<file path="config.mk">
export PLATFORM = asap7
export DESIGN_NAME = uart_frame_sequencer
export DESIGN_NICKNAME = d
export VERILOG_FILES = /design/src/rtl/uart_frame_sequencer.sv
export SDC_FILE = /design/constraint.sdc
export NUM_CORES = 1
export LEC_CHECK = 0
export BUFFER_PORTS_ARGS = -buffer_cell BUFx2_ASAP7_75t_R
export CAP_MARGIN = 40
export CORE_MARGIN = 1
export CORE_UTILIZATION = 50
export CORNER = BC
export DETAILED_ROUTE_END_ITERATION = 10
export HOLD_SLACK_MARGIN = 3.0
export PLACE_DENSITY = 0.74
export REMOVE_ABC_BUFFERS = 1
export SKIP_LAST_GASP = 1
export SLEW_MARGIN = 20
export SYNTH_ARGS = -nofsm -noshare
export SYNTH_HDL_FRONTEND = slang
export SYNTH_SLANG_ARGS = --single-unit
export TNS_END_PERCENT = 5
</file>
<file path="constraint.sdc">
# times in ps, capacitances in fF
create_clock -name CLK -period 200 [get_ports CLK]
set_clock_uncertainty 10 [all_clocks]
set_input_delay 40 -clock CLK [delete_from_list [all_inputs] [get_ports CLK]]
set_output_delay 40 -clock CLK [all_outputs]
set_load 1 [all_outputs]
</file>
<file path="src/rtl/uart_frame_sequencer.sv">
`default_nettype none
// ============================================================================
// Module   : uart_frame_sequencer
// Purpose  : Assembles NBYTES UART bytes into a little-endian frame, publishes
//            it and optionally echoes it back byte by byte via the TX handshake.
//            Optional feature macro: FRAME_CHECKSUM_EN (last byte = XOR of rest).
// Revision : 1.0 - initial release
// ============================================================================
module uart_frame_sequencer #(
   parameter int NBYTES      = 8,
   parameter int TIMEOUT_CYC = 100000
) (
   input  logic                  CLK,
   input  logic                  RST,
   input  logic                  rx_valid,
   input  logic [7:0]            rx_byte,
   input  logic                  tx_ready,
   output logic                  tx_start,
   output logic [7:0]            tx_byte,
   input  logic                  echo_en,
   output logic                  frame_valid,
   output logic [8*NBYTES-1:0]   frame_data,
   output logic                  timeout_err,
   output logic                  overrun,
   output logic                  chk_err,
   output logic                  busy
);

   localparam int CW = (NBYTES > 1) ? $clog2(NBYTES) : 1;
   localparam int TW = $clog2(TIMEOUT_CYC);
   localparam logic [CW-1:0] LAST_IDX = CW'(NBYTES - 1);
   localparam logic [TW-1:0] TO_LAST  = TW'(TIMEOUT_CYC - 1);

   typedef enum logic [1:0] {
      S_IDLE  = 2'd0,
      S_ISSUE = 2'd1,
      S_GUARD = 2'd2,
      S_DRAIN = 2'd3
   } tx_state_e;

   // RX side
   logic [CW-1:0]             rx_cnt_q, rx_cnt_d;
   logic [TW-1:0]             idle_cnt_q, idle_cnt_d;
   logic [NBYTES-1:0][7:0]    shadow_q, shadow_d;
   logic [NBYTES-1:0][7:0]    frame_data_q, frame_data_d;
   logic                      frame_valid_q, frame_valid_d;
   logic                      timeout_err_q, timeout_err_d;
   logic                      chk_err_q, chk_err_d;
   logic                      overrun_q, overrun_d;
   logic [NBYTES-1:0][7:0]    pend_data_q, pend_data_d;
   logic                      pending_q, pending_d;
   // TX side
   tx_state_e                 state_q, state_d;
   logic [CW-1:0]             idx_q, idx_d;
   logic [NBYTES-1:0][7:0]    tx_shadow_q, tx_shadow_d;
   logic                      tx_start_q, tx_start_d;
   logic [7:0]                tx_byte_q, tx_byte_d;

   logic [NBYTES-1:0][7:0]    frame_w;
   logic                      csum_ok_w;
`ifdef FRAME_CHECKSUM_EN
   logic [7:0]                csum_w;
`endif

   always_comb begin
      rx_cnt_d      = rx_cnt_q;
      idle_cnt_d    = idle_cnt_q;
      shadow_d      = shadow_q;
      frame_data_d  = frame_data_q;
      frame_valid_d = 1'b0;
      timeout_err_d = 1'b0;
      chk_err_d     = 1'b0;
      overrun_d     = overrun_q;
      pend_data_d   = pend_data_q;
      pending_d     = pending_q;
      state_d       = state_q;
      idx_d         = idx_q;
      tx_shadow_d   = tx_shadow_q;
      tx_start_d    = 1'b0;
      tx_byte_d     = tx_byte_q;

      frame_w           = shadow_q;
      frame_w[rx_cnt_q] = rx_byte;

`ifdef FRAME_CHECKSUM_EN
      csum_w = 8'h00;
      for (int i = 0; i < NBYTES - 1; i++) begin
         csum_w = csum_w ^ shadow_q[i];
      end
      csum_ok_w = (csum_w == rx_byte);
`else
      csum_ok_w = 1'b1;
`endif

      // TX sequencing is evaluated first so that a frame completing in the
      // same cycle the FSM drains the pending slot lands without an overrun.
      case (state_q)
         S_IDLE: begin
            if (pending_q) begin
               tx_shadow_d = pend_data_q;
               pending_d   = 1'b0;
               idx_d       = '0;
               state_d     = S_ISSUE;
            end
         end
         S_ISSUE: begin
            if (tx_ready) begin
               tx_start_d = 1'b1;
               tx_byte_d  = tx_shadow_q[idx_q];
               state_d    = S_GUARD;
            end
         end
         S_GUARD: state_d = S_DRAIN;
         S_DRAIN: begin
            if (tx_ready) begin
               if (idx_q == LAST_IDX) begin
                  state_d = S_IDLE;
               end else begin
                  idx_d   = idx_q + 1'b1;
                  state_d = S_ISSUE;
               end
            end
         end
         default: state_d = S_IDLE;
      endcase

      if (rx_valid) begin
         shadow_d[rx_cnt_q] = rx_byte;
         idle_cnt_d         = '0;
         if (rx_cnt_q == LAST_IDX) begin
            rx_cnt_d = '0;
            if (csum_ok_w) begin
               frame_data_d  = frame_w;
               frame_valid_d = 1'b1;
               if (echo_en) begin
                  if (pending_d) begin
                     overrun_d = 1'b1;
                  end
                  pend_data_d = frame_w;
                  pending_d   = 1'b1;
               end
            end else begin
               chk_err_d = 1'b1;
            end
         end else begin
            rx_cnt_d = rx_cnt_q + 1'b1;
         end
      end else if (rx_cnt_q != '0) begin
         if (idle_cnt_q == TO_LAST) begin
            rx_cnt_d      = '0;
            idle_cnt_d    = '0;
            timeout_err_d = 1'b1;
         end else begin
            idle_cnt_d = idle_cnt_q + 1'b1;
         end
      end else begin
         idle_cnt_d = '0;
      end
   end

   always_ff @(posedge CLK) begin
      if (RST) begin
         rx_cnt_q      <= '0;
         idle_cnt_q    <= '0;
         shadow_q      <= '0;
         frame_data_q  <= '0;
         frame_valid_q <= 1'b0;
         timeout_err_q <= 1'b0;
         chk_err_q     <= 1'b0;
         overrun_q     <= 1'b0;
         pend_data_q   <= '0;
         pending_q     <= 1'b0;
         state_q       <= S_IDLE;
         idx_q         <= '0;
         tx_shadow_q   <= '0;
         tx_start_q    <= 1'b0;
         tx_byte_q     <= 8'h00;
      end else begin
         rx_cnt_q      <= rx_cnt_d;
         idle_cnt_q    <= idle_cnt_d;
         shadow_q      <= shadow_d;
         frame_data_q  <= frame_data_d;
         frame_valid_q <= frame_valid_d;
         timeout_err_q <= timeout_err_d;
         chk_err_q     <= chk_err_d;
         overrun_q     <= overrun_d;
         pend_data_q   <= pend_data_d;
         pending_q     <= pending_d;
         state_q       <= state_d;
         idx_q         <= idx_d;
         tx_shadow_q   <= tx_shadow_d;
         tx_start_q    <= tx_start_d;
         tx_byte_q     <= tx_byte_d;
      end
   end

   assign tx_start    = tx_start_q;
   assign tx_byte     = tx_byte_q;
   assign frame_valid = frame_valid_q;
   assign frame_data  = frame_data_q;
   assign timeout_err = timeout_err_q;
   assign overrun     = overrun_q;
   assign chk_err     = chk_err_q;
   assign busy        = (state_q != S_IDLE) || pending_q;

endmodule
`default_nettype wire
</file>
* After elaboration in Yosys (flattened, before gate mapping) *
Index checks and enable logic that the tools add are counted.

word-level totals
  register bits = 294
  latch bits = 0
  RAM bits = 0
  memory bits (read-only) = 0
  input port bits = 13
  output and inout port bits = 78
  word-level logic and storage cells = 106
  memories kept = 0

operators by class
  add/subtract/negate cells = 3
  multiply operators = 0
  divide/modulo/power cells = 0
  order comparisons = 3
  eq/ne operators = 10
  shift-type cells = 0
  multiplexer cells = 25
  bitwise logic cells = 3
  reduce and logical (&&, ||, !) cells = 20

operators with widths
  kind                                                                                  count
  64-bit bitwise mux                                                                    1
  8-bit binary-select mux with 3-bit select                                             1
  8-bit demux with 3-bit select                                                         1
  3-bit two-way mux                                                                     7
  17-bit by 1-bit adder with 17-bit output (second input constant)                      1
  17-bit == test (second input constant)                                                1
  8-bit two-way mux                                                                     2
  3-bit by 4-bit less-than comparator with 1-bit output (second input constant)         2
  1-bit two-way mux                                                                     8
  2-bit != test (second input constant)                                                 4
  2-bit one-hot mux with 4 select lines                                                 1
  2-bit AND reduction                                                                   4
  4-bit AND reduction                                                                   2
  2-bit nonzero test                                                                    4
  3-bit by 1-bit adder with 3-bit output (second input constant)                        2
  3-bit == test (second input constant)                                                 2
  2-bit two-way mux                                                                     3
  3-bit one-hot mux with 2 select lines                                                 1
  3-bit AND reduction                                                                   2
  2-bit == test (second input constant)                                                 2
  2-bit OR reduction                                                                    2
  4-bit OR reduction                                                                    1
  3-bit by 1-bit greater-or-equal comparator with 1-bit output (second input constant)  1
  1-bit NOT                                                                             3
  6 further kinds                                                                       6

* Longest topological paths before layout *
  depth in word-level cells = 5
  depth in mapped cells = 8
  gate-level depth less buffers = 5

* Worst setup path before layout *
No wires, ideal clock.

  path kind = reg2reg
  start point = register idle_cnt_q[0]
  end point = register idle_cnt_q[15]
  library setup time = 15.2 ps
  arrival time = 202.7 ps
  data required time = 174.8 ps
  setup slack = -28.0 ps
  stages on the path, launching flop included = 6
  buffers on the path = 0
  clock period less this slack = 228.0 ps
  cells stage by stage = DFFHQNx1 -> OR5x1 -> OR5x1 -> OR4x1 -> OAI21x1 -> AND3x2

on the way
  cells in the longest elaborated chain, start to end = 2
  elaborated cells between the ends (all ways) = 3
  classes of those cells = add/sub (1); eq/ne (1); reduce/logical (1)

RTL lines
  item                                                                                              RTL line  RTL
  start: declaration                                                                                43        logic [TW-1:0] idle_cnt_q, idle_cnt_d;
  start signal: assignment                                                                          180       idle_cnt_q <= idle_cnt_d;
  parallel branches: the longest is 2 deep, another holds 17-bit by 1-bit adder with 17-bit output  -

Several ways; the timed one is not identified.
A chain may end at the register's enable or synchronous reset.

* Worst setup path after layout *
  start point = register state_q[1]
  end point = output busy

on the way
  cells in the longest elaborated chain, start to end = 2

RTL lines
  item                      RTL line  RTL
  start: declaration        53        tx_state_e state_q, state_d;
  start signal: assignment  189       state_q <= state_d;
  2-bit nonzero test        204       assign busy = (state_q != S_IDLE) || pending_q;
  1-bit logical OR          204
  end: declaration          26        output logic busy

No other way between the ends.

==> reports/metrics.yaml <==
sta:
  maxSlewViolCount: 0
  setup_viol_count_final: 8
  hold_viol_final: 0
  hold_ws_ps: 6.67
  fin_crit_sh: 1.01
  worst_pin_slew_ps: 124
  fmax_mhz: 4950
  worst_slew_margin_rel: 0.613
  rsz_0062_raised_after_global_routing: "yes"
  layout_min_cycle_time_ps: 202
  fin_ws_ps: -2.19
  setup_total_negative_slack_ps: -5.87
grt:
  grt_usage: 0.0985
  maximum_number_of_pins_on_one_net_before_global_route_repair: 43
  globalRoute.totalOverflow: 0
  first_pass_grt_wire_length_um: 5640
  first_global_vias: 11227
setup_path:
  critical_path_arrival_ps: 152
  worst_path_max_delay_cell: "DFFHQNx1_ASAP7_75t_R"
  worst_setup_path_category: "flip-flop to output pin"
  worst-endpoint-required_ps: 150
  reg2reg_depth: 7
  timing.rr.end: "idle_cnt_q[16]$_SDFF_PP0_"
  cp_slowest_stage_delay_ps: 44
  r2r_slack_ps: -2
  critical_path.max_fanout: 4
  regToRegStartpoint: "idle_cnt_q[1]$_SDFF_PP0_"
  worstPathCellList: "AND3x1, INVx1, BUFx3"
  critPathCaptureType: "output pin"
  startpoint_type: "flip-flop"
floorplanning:
  core_ar_um2: 358
  die_width_um: 21.0
  dieHeight_um: 21.0
  die_footprint_um2: 442
  floorplan.io_pins: 91
  placement_rows: 70
  initial_utilization: 0.506
clock_tree:
  clock_latency_ps: 69
  ctsHtreeMaxLevel: 2
  cts_made_buffers: 34
  clockRootBuffer: "BUFx4_ASAP7_75t_R"
  tritoncts_num_sinks: 286
  clkSlewWorstSetupHoldPaths_ps: 12
  tritoncts: "built"
  clk_path_buf_depth: 3
detailed_routing:
  wl_m4_um: 301
  post_drt_wl_per_cell_um: 2.18
  number_of_drc_markers_after_the_initial_detailed_route_iteration: 320
  wl_m2_um: 1430
  top_signal_layer_used: "M5"
  dr_total_vias: 12131
  route.detailed.vias_per_inst: 7.35
  route.antenna.remaining_nets: 0
  totalWireLength_um: 3590
  detailroute.wirelength.m3_um: 1760
  detail_route.first_pass.iterations: 4
  post-route-drc-count: 0
outcome:
  outcome: "finished, violations left"
  failed_checks: "setup timing"
power_and_ir_drop:
  ir_worst_vdd_v: 0.00562
  p_seq_frac: 0.541
  cellLeakagePower_nw: 144
  pwr_density_cell_mw_per_mm2: 20000
  p_sw_frac: 0.222
  power.clock.fraction: 0.408
  finalPower_w: 0.00404
  intPower_w: 0.00315
  pwr-share-comb: 0.050
  switching_power_of_the_nets_w: 0.000895
synthesis:
  syn_area_um2: 181
  ys.flop_type: "DFFHQNx1_ASAP7_75t_R"
  synthesized_area_fraction_occupied_by_ao_oa_aoi_and_oai_cells: 0.253
  synthesis.area_per_instance_um2: 0.131
  yosys.area_share.simple: 0.197
  synthXorXnorAreaFrac: 0.00274
  synth.yosys.warnings: 1
  synthCells: 1383
  postSynth.asyncResetShare: 0
  register_area_share_after_synthesis: 0.460
  yosysUniqueCellTypes: 28
  synth_register_bits: 286
  combinational_family_with_the_most_area_after_synthesis: "compound AO/OA/AOI/OAI gates"
  yosys.area_share.adder: 0
hold_path:
  hold_end: "rx_cnt_q[0]$_SDFFE_PP0P_"
  hold_start: "RST"
  hold-path-cell-count: 4
  hold_path_class: "input port to flip-flop"
finish:
  layout.core_utilization: 0.564
  syn2layout_area_growth_pct: 11.4
  multiInputGateArea_um2: 82.1
  area.sequential_um2: 83.4
  finish.net_count: 1502
  fin_area_um2: 202
  final.fill_count: 1825
  post_route_cells_drive_above_1_share: 0.345
  n_antenna_cell: 0
placed_design:
  dpl-instance-area_um2: 193
  port-buffer-count: 89
  post_detailed_placement_half_perimeter_wirelength_um: 2470
  place.gp.congestion: 0.551
run:
  max-cap-violations: 0
## per-stage QoR
| step | setup slack, ps | std cells |
|---|---|---|
| after floorplan | -214 | 1262 |
| after global placement | -3.37 | 1582 |
| after detailed placement | -4.89 | 1582 |
| after CTS | -12.7 | 1645 |
| after global routing | -11.2 | 1650 |
| final | -2.19 | 1650 |
## layout by cell type (no fill, tap or decap), types with 2 or more instances in the layout
| master | Yosys | layout |
|---|---|---|
| OR3x1_ASAP7_75t_R | 24 | 23 |
| BUFx8_ASAP7_75t_R | 0 | 30 |
| INVx1_ASAP7_75t_R | 156 | 155 |
| AOI21x1_ASAP7_75t_R | 6 | 6 |
| OR5x1_ASAP7_75t_R | 2 | 2 |
| OA211x2_ASAP7_75t_R | 178 | 178 |
| AND2x2_ASAP7_75t_R | 38 | 38 |
| OR2x2_ASAP7_75t_R | 30 | 30 |
| DFFHQNx1_ASAP7_75t_R | 286 | 285 |
| AND4x1_ASAP7_75t_R | 3 | 3 |
| BUFx6f_ASAP7_75t_R | 0 | 30 |
| NOR2x1_ASAP7_75t_R | 126 | 126 |
| INVx3_ASAP7_75t_R | 0 | 3 |
| AO32x1_ASAP7_75t_R | 2 | 2 |
| XOR2x2_ASAP7_75t_R | 2 | 2 |
| BUFx3_ASAP7_75t_R | 3 | 64 |
| AO21x1_ASAP7_75t_R | 153 | 153 |
| OAI22x1_ASAP7_75t_R | 16 | 16 |
| BUFx2_ASAP7_75t_R | 118 | 107 |
| BUFx4_ASAP7_75t_R | 0 | 5 |
| OR4x1_ASAP7_75t_R | 4 | 4 |
| OA21x2_ASAP7_75t_R | 19 | 19 |
| NAND2x1_ASAP7_75t_R | 142 | 142 |
| BUFx4f_ASAP7_75t_R | 0 | 6 |
| AND3x1_ASAP7_75t_R | 30 | 29 |
| AOI211x1_ASAP7_75t_R | 32 | 32 |
| OAI21x1_ASAP7_75t_R | 7 | 7 |
## Yosys cell counts (3+ instances only)
| cell | instances | area share |
|---|---|---|
| BUFx2_ASAP7_75t_R | 118 | 0.047 |
| OR2x2_ASAP7_75t_R | 30 | 0.014 |
| OA211x2_ASAP7_75t_R | 178 | 0.11 |
| OAI22x1_ASAP7_75t_R | 16 | 0.013 |
| INVx1_ASAP7_75t_R | 156 | 0.038 |
| AOI211x1_ASAP7_75t_R | 32 | 0.031 |
| AND4x1_ASAP7_75t_R | 3 | 0.0017 |
| OAI21x1_ASAP7_75t_R | 7 | 0.0045 |
| AOI21x1_ASAP7_75t_R | 6 | 0.0039 |
| BUFx3_ASAP7_75t_R | 3 | 0.0014 |
| OR3x1_ASAP7_75t_R | 24 | 0.012 |
| AND2x2_ASAP7_75t_R | 38 | 0.018 |
| OR4x1_ASAP7_75t_R | 4 | 0.0023 |
| NOR2x1_ASAP7_75t_R | 126 | 0.061 |
| AO21x1_ASAP7_75t_R | 153 | 0.074 |
| OA21x2_ASAP7_75t_R | 19 | 0.011 |
| DFFHQNx1_ASAP7_75t_R | 286 | 0.46 |
| NAND2x1_ASAP7_75t_R | 142 | 0.069 |
| AND3x1_ASAP7_75t_R | 30 | 0.014 |
## cells by family (layout without fill, tap and decap cells)
| logic type | count (synthesis) | after routing |
|---|---|---|
| AO/OA/AOI/OAI | 414 | 414 |
| XOR/XNOR | 3 | 3 |
| buffers and inverters | 277 | 404 |
| flip-flops | 286 | 286 |
| other | 1 | 1 |
| AND/OR/NAND/NOR | 402 | 402 |
## state kept, by name, indices dropped and copies added, names as in the netlist
| register | cells |
|---|---|
| pending_q | 1 |
| frame_valid | 1 |
| shadow_q | 56 |
| overrun | 1 |
| idx_q | 3 |
| idle_cnt_q | 17 |
| tx_shadow_q | 64 |
| tx_start | 1 |
| state_q | 2 |
| timeout_err | 1 |
| pend_data_q | 64 |
| tx_byte | 8 |
| frame_data | 64 |
| rx_cnt_q | 3 |
## repair_timing
item                                    CTS  global route
hold buffers                              5             1
hold endpoints to repair                 14             1
endpoints found under the setup margin    3            70
pin swaps                                 0             2
gates resized for setup                   1             5
setup buffers                             2             5
## worst max-delay path by stage
stage,from,endpoint,slack (ps),depth (start not counted)
final,state_q[1]$_SDFFE_PP0P_,busy,-2,3
after global routing,state_q[1]$_SDFFE_PP0P_,busy,-11,3
after CTS,state_q[0]$_SDFFE_PP0P_,busy,-13,4
after detailed placement,idle_cnt_q[4]$_SDFF_PP0_,idle_cnt_q[13]$_SDFF_PP0_,-5,6
after global placement,idle_cnt_q[4]$_SDFF_PP0_,idle_cnt_q[13]$_SDFF_PP0_,-3,6
after floorplan,rx_cnt_q[0]$_SDFFE_PP0P_,pend_data_q[0]$_SDFFE_PP0P_,-214,5
## per-layer routing
| metal | global-route usage | vias to the layer above |
|---|---|---|
| M1 | - | 4820 |
| M3 | 0.203 | 605 |
| M4 | 0.0212 | 101 |
| M6 | 0 | 0 |
| M5 | 0.0195 | 0 |
| M7 | 0 | - |
| M2 | 0.235 | 6605 |
## critical path: cells and delay by family, from the launching register on
kind	cells	cell delay, ps
and+or+nand+nor	1	21
DFF	1	44
buffers and inverters	2	18
## layout make-up
| class | count | share of cell area |
|---|---|---|
| flip-flops and latches | 286 | 0.413 |
| clock inverters | 3 | 0.00108 |
| repair buffers | 191 | 0.0878 |
| multi-input cells | 819 | 0.407 |
| clock buffers | 54 | 0.0367 |
| inverters | 156 | 0.0339 |
| tie cells | 1 | 0.000217 |
| well taps | 140 | 0.0202 |
## power by group through the flow
stage	sequential [W]	clock, W	combinational, W
after floorplan	0.00226	0	0.0000994
after global placement	0.00225	0	0.000198
after detailed placement	0.00225	0	0.000200
after CTS	0.00219	0.00167	0.000203
after global routing	0.00219	0.00173	0.000212
final	0.00219	0.00165	0.000202
No activity file was read; power rests on OpenSTA's default activity.
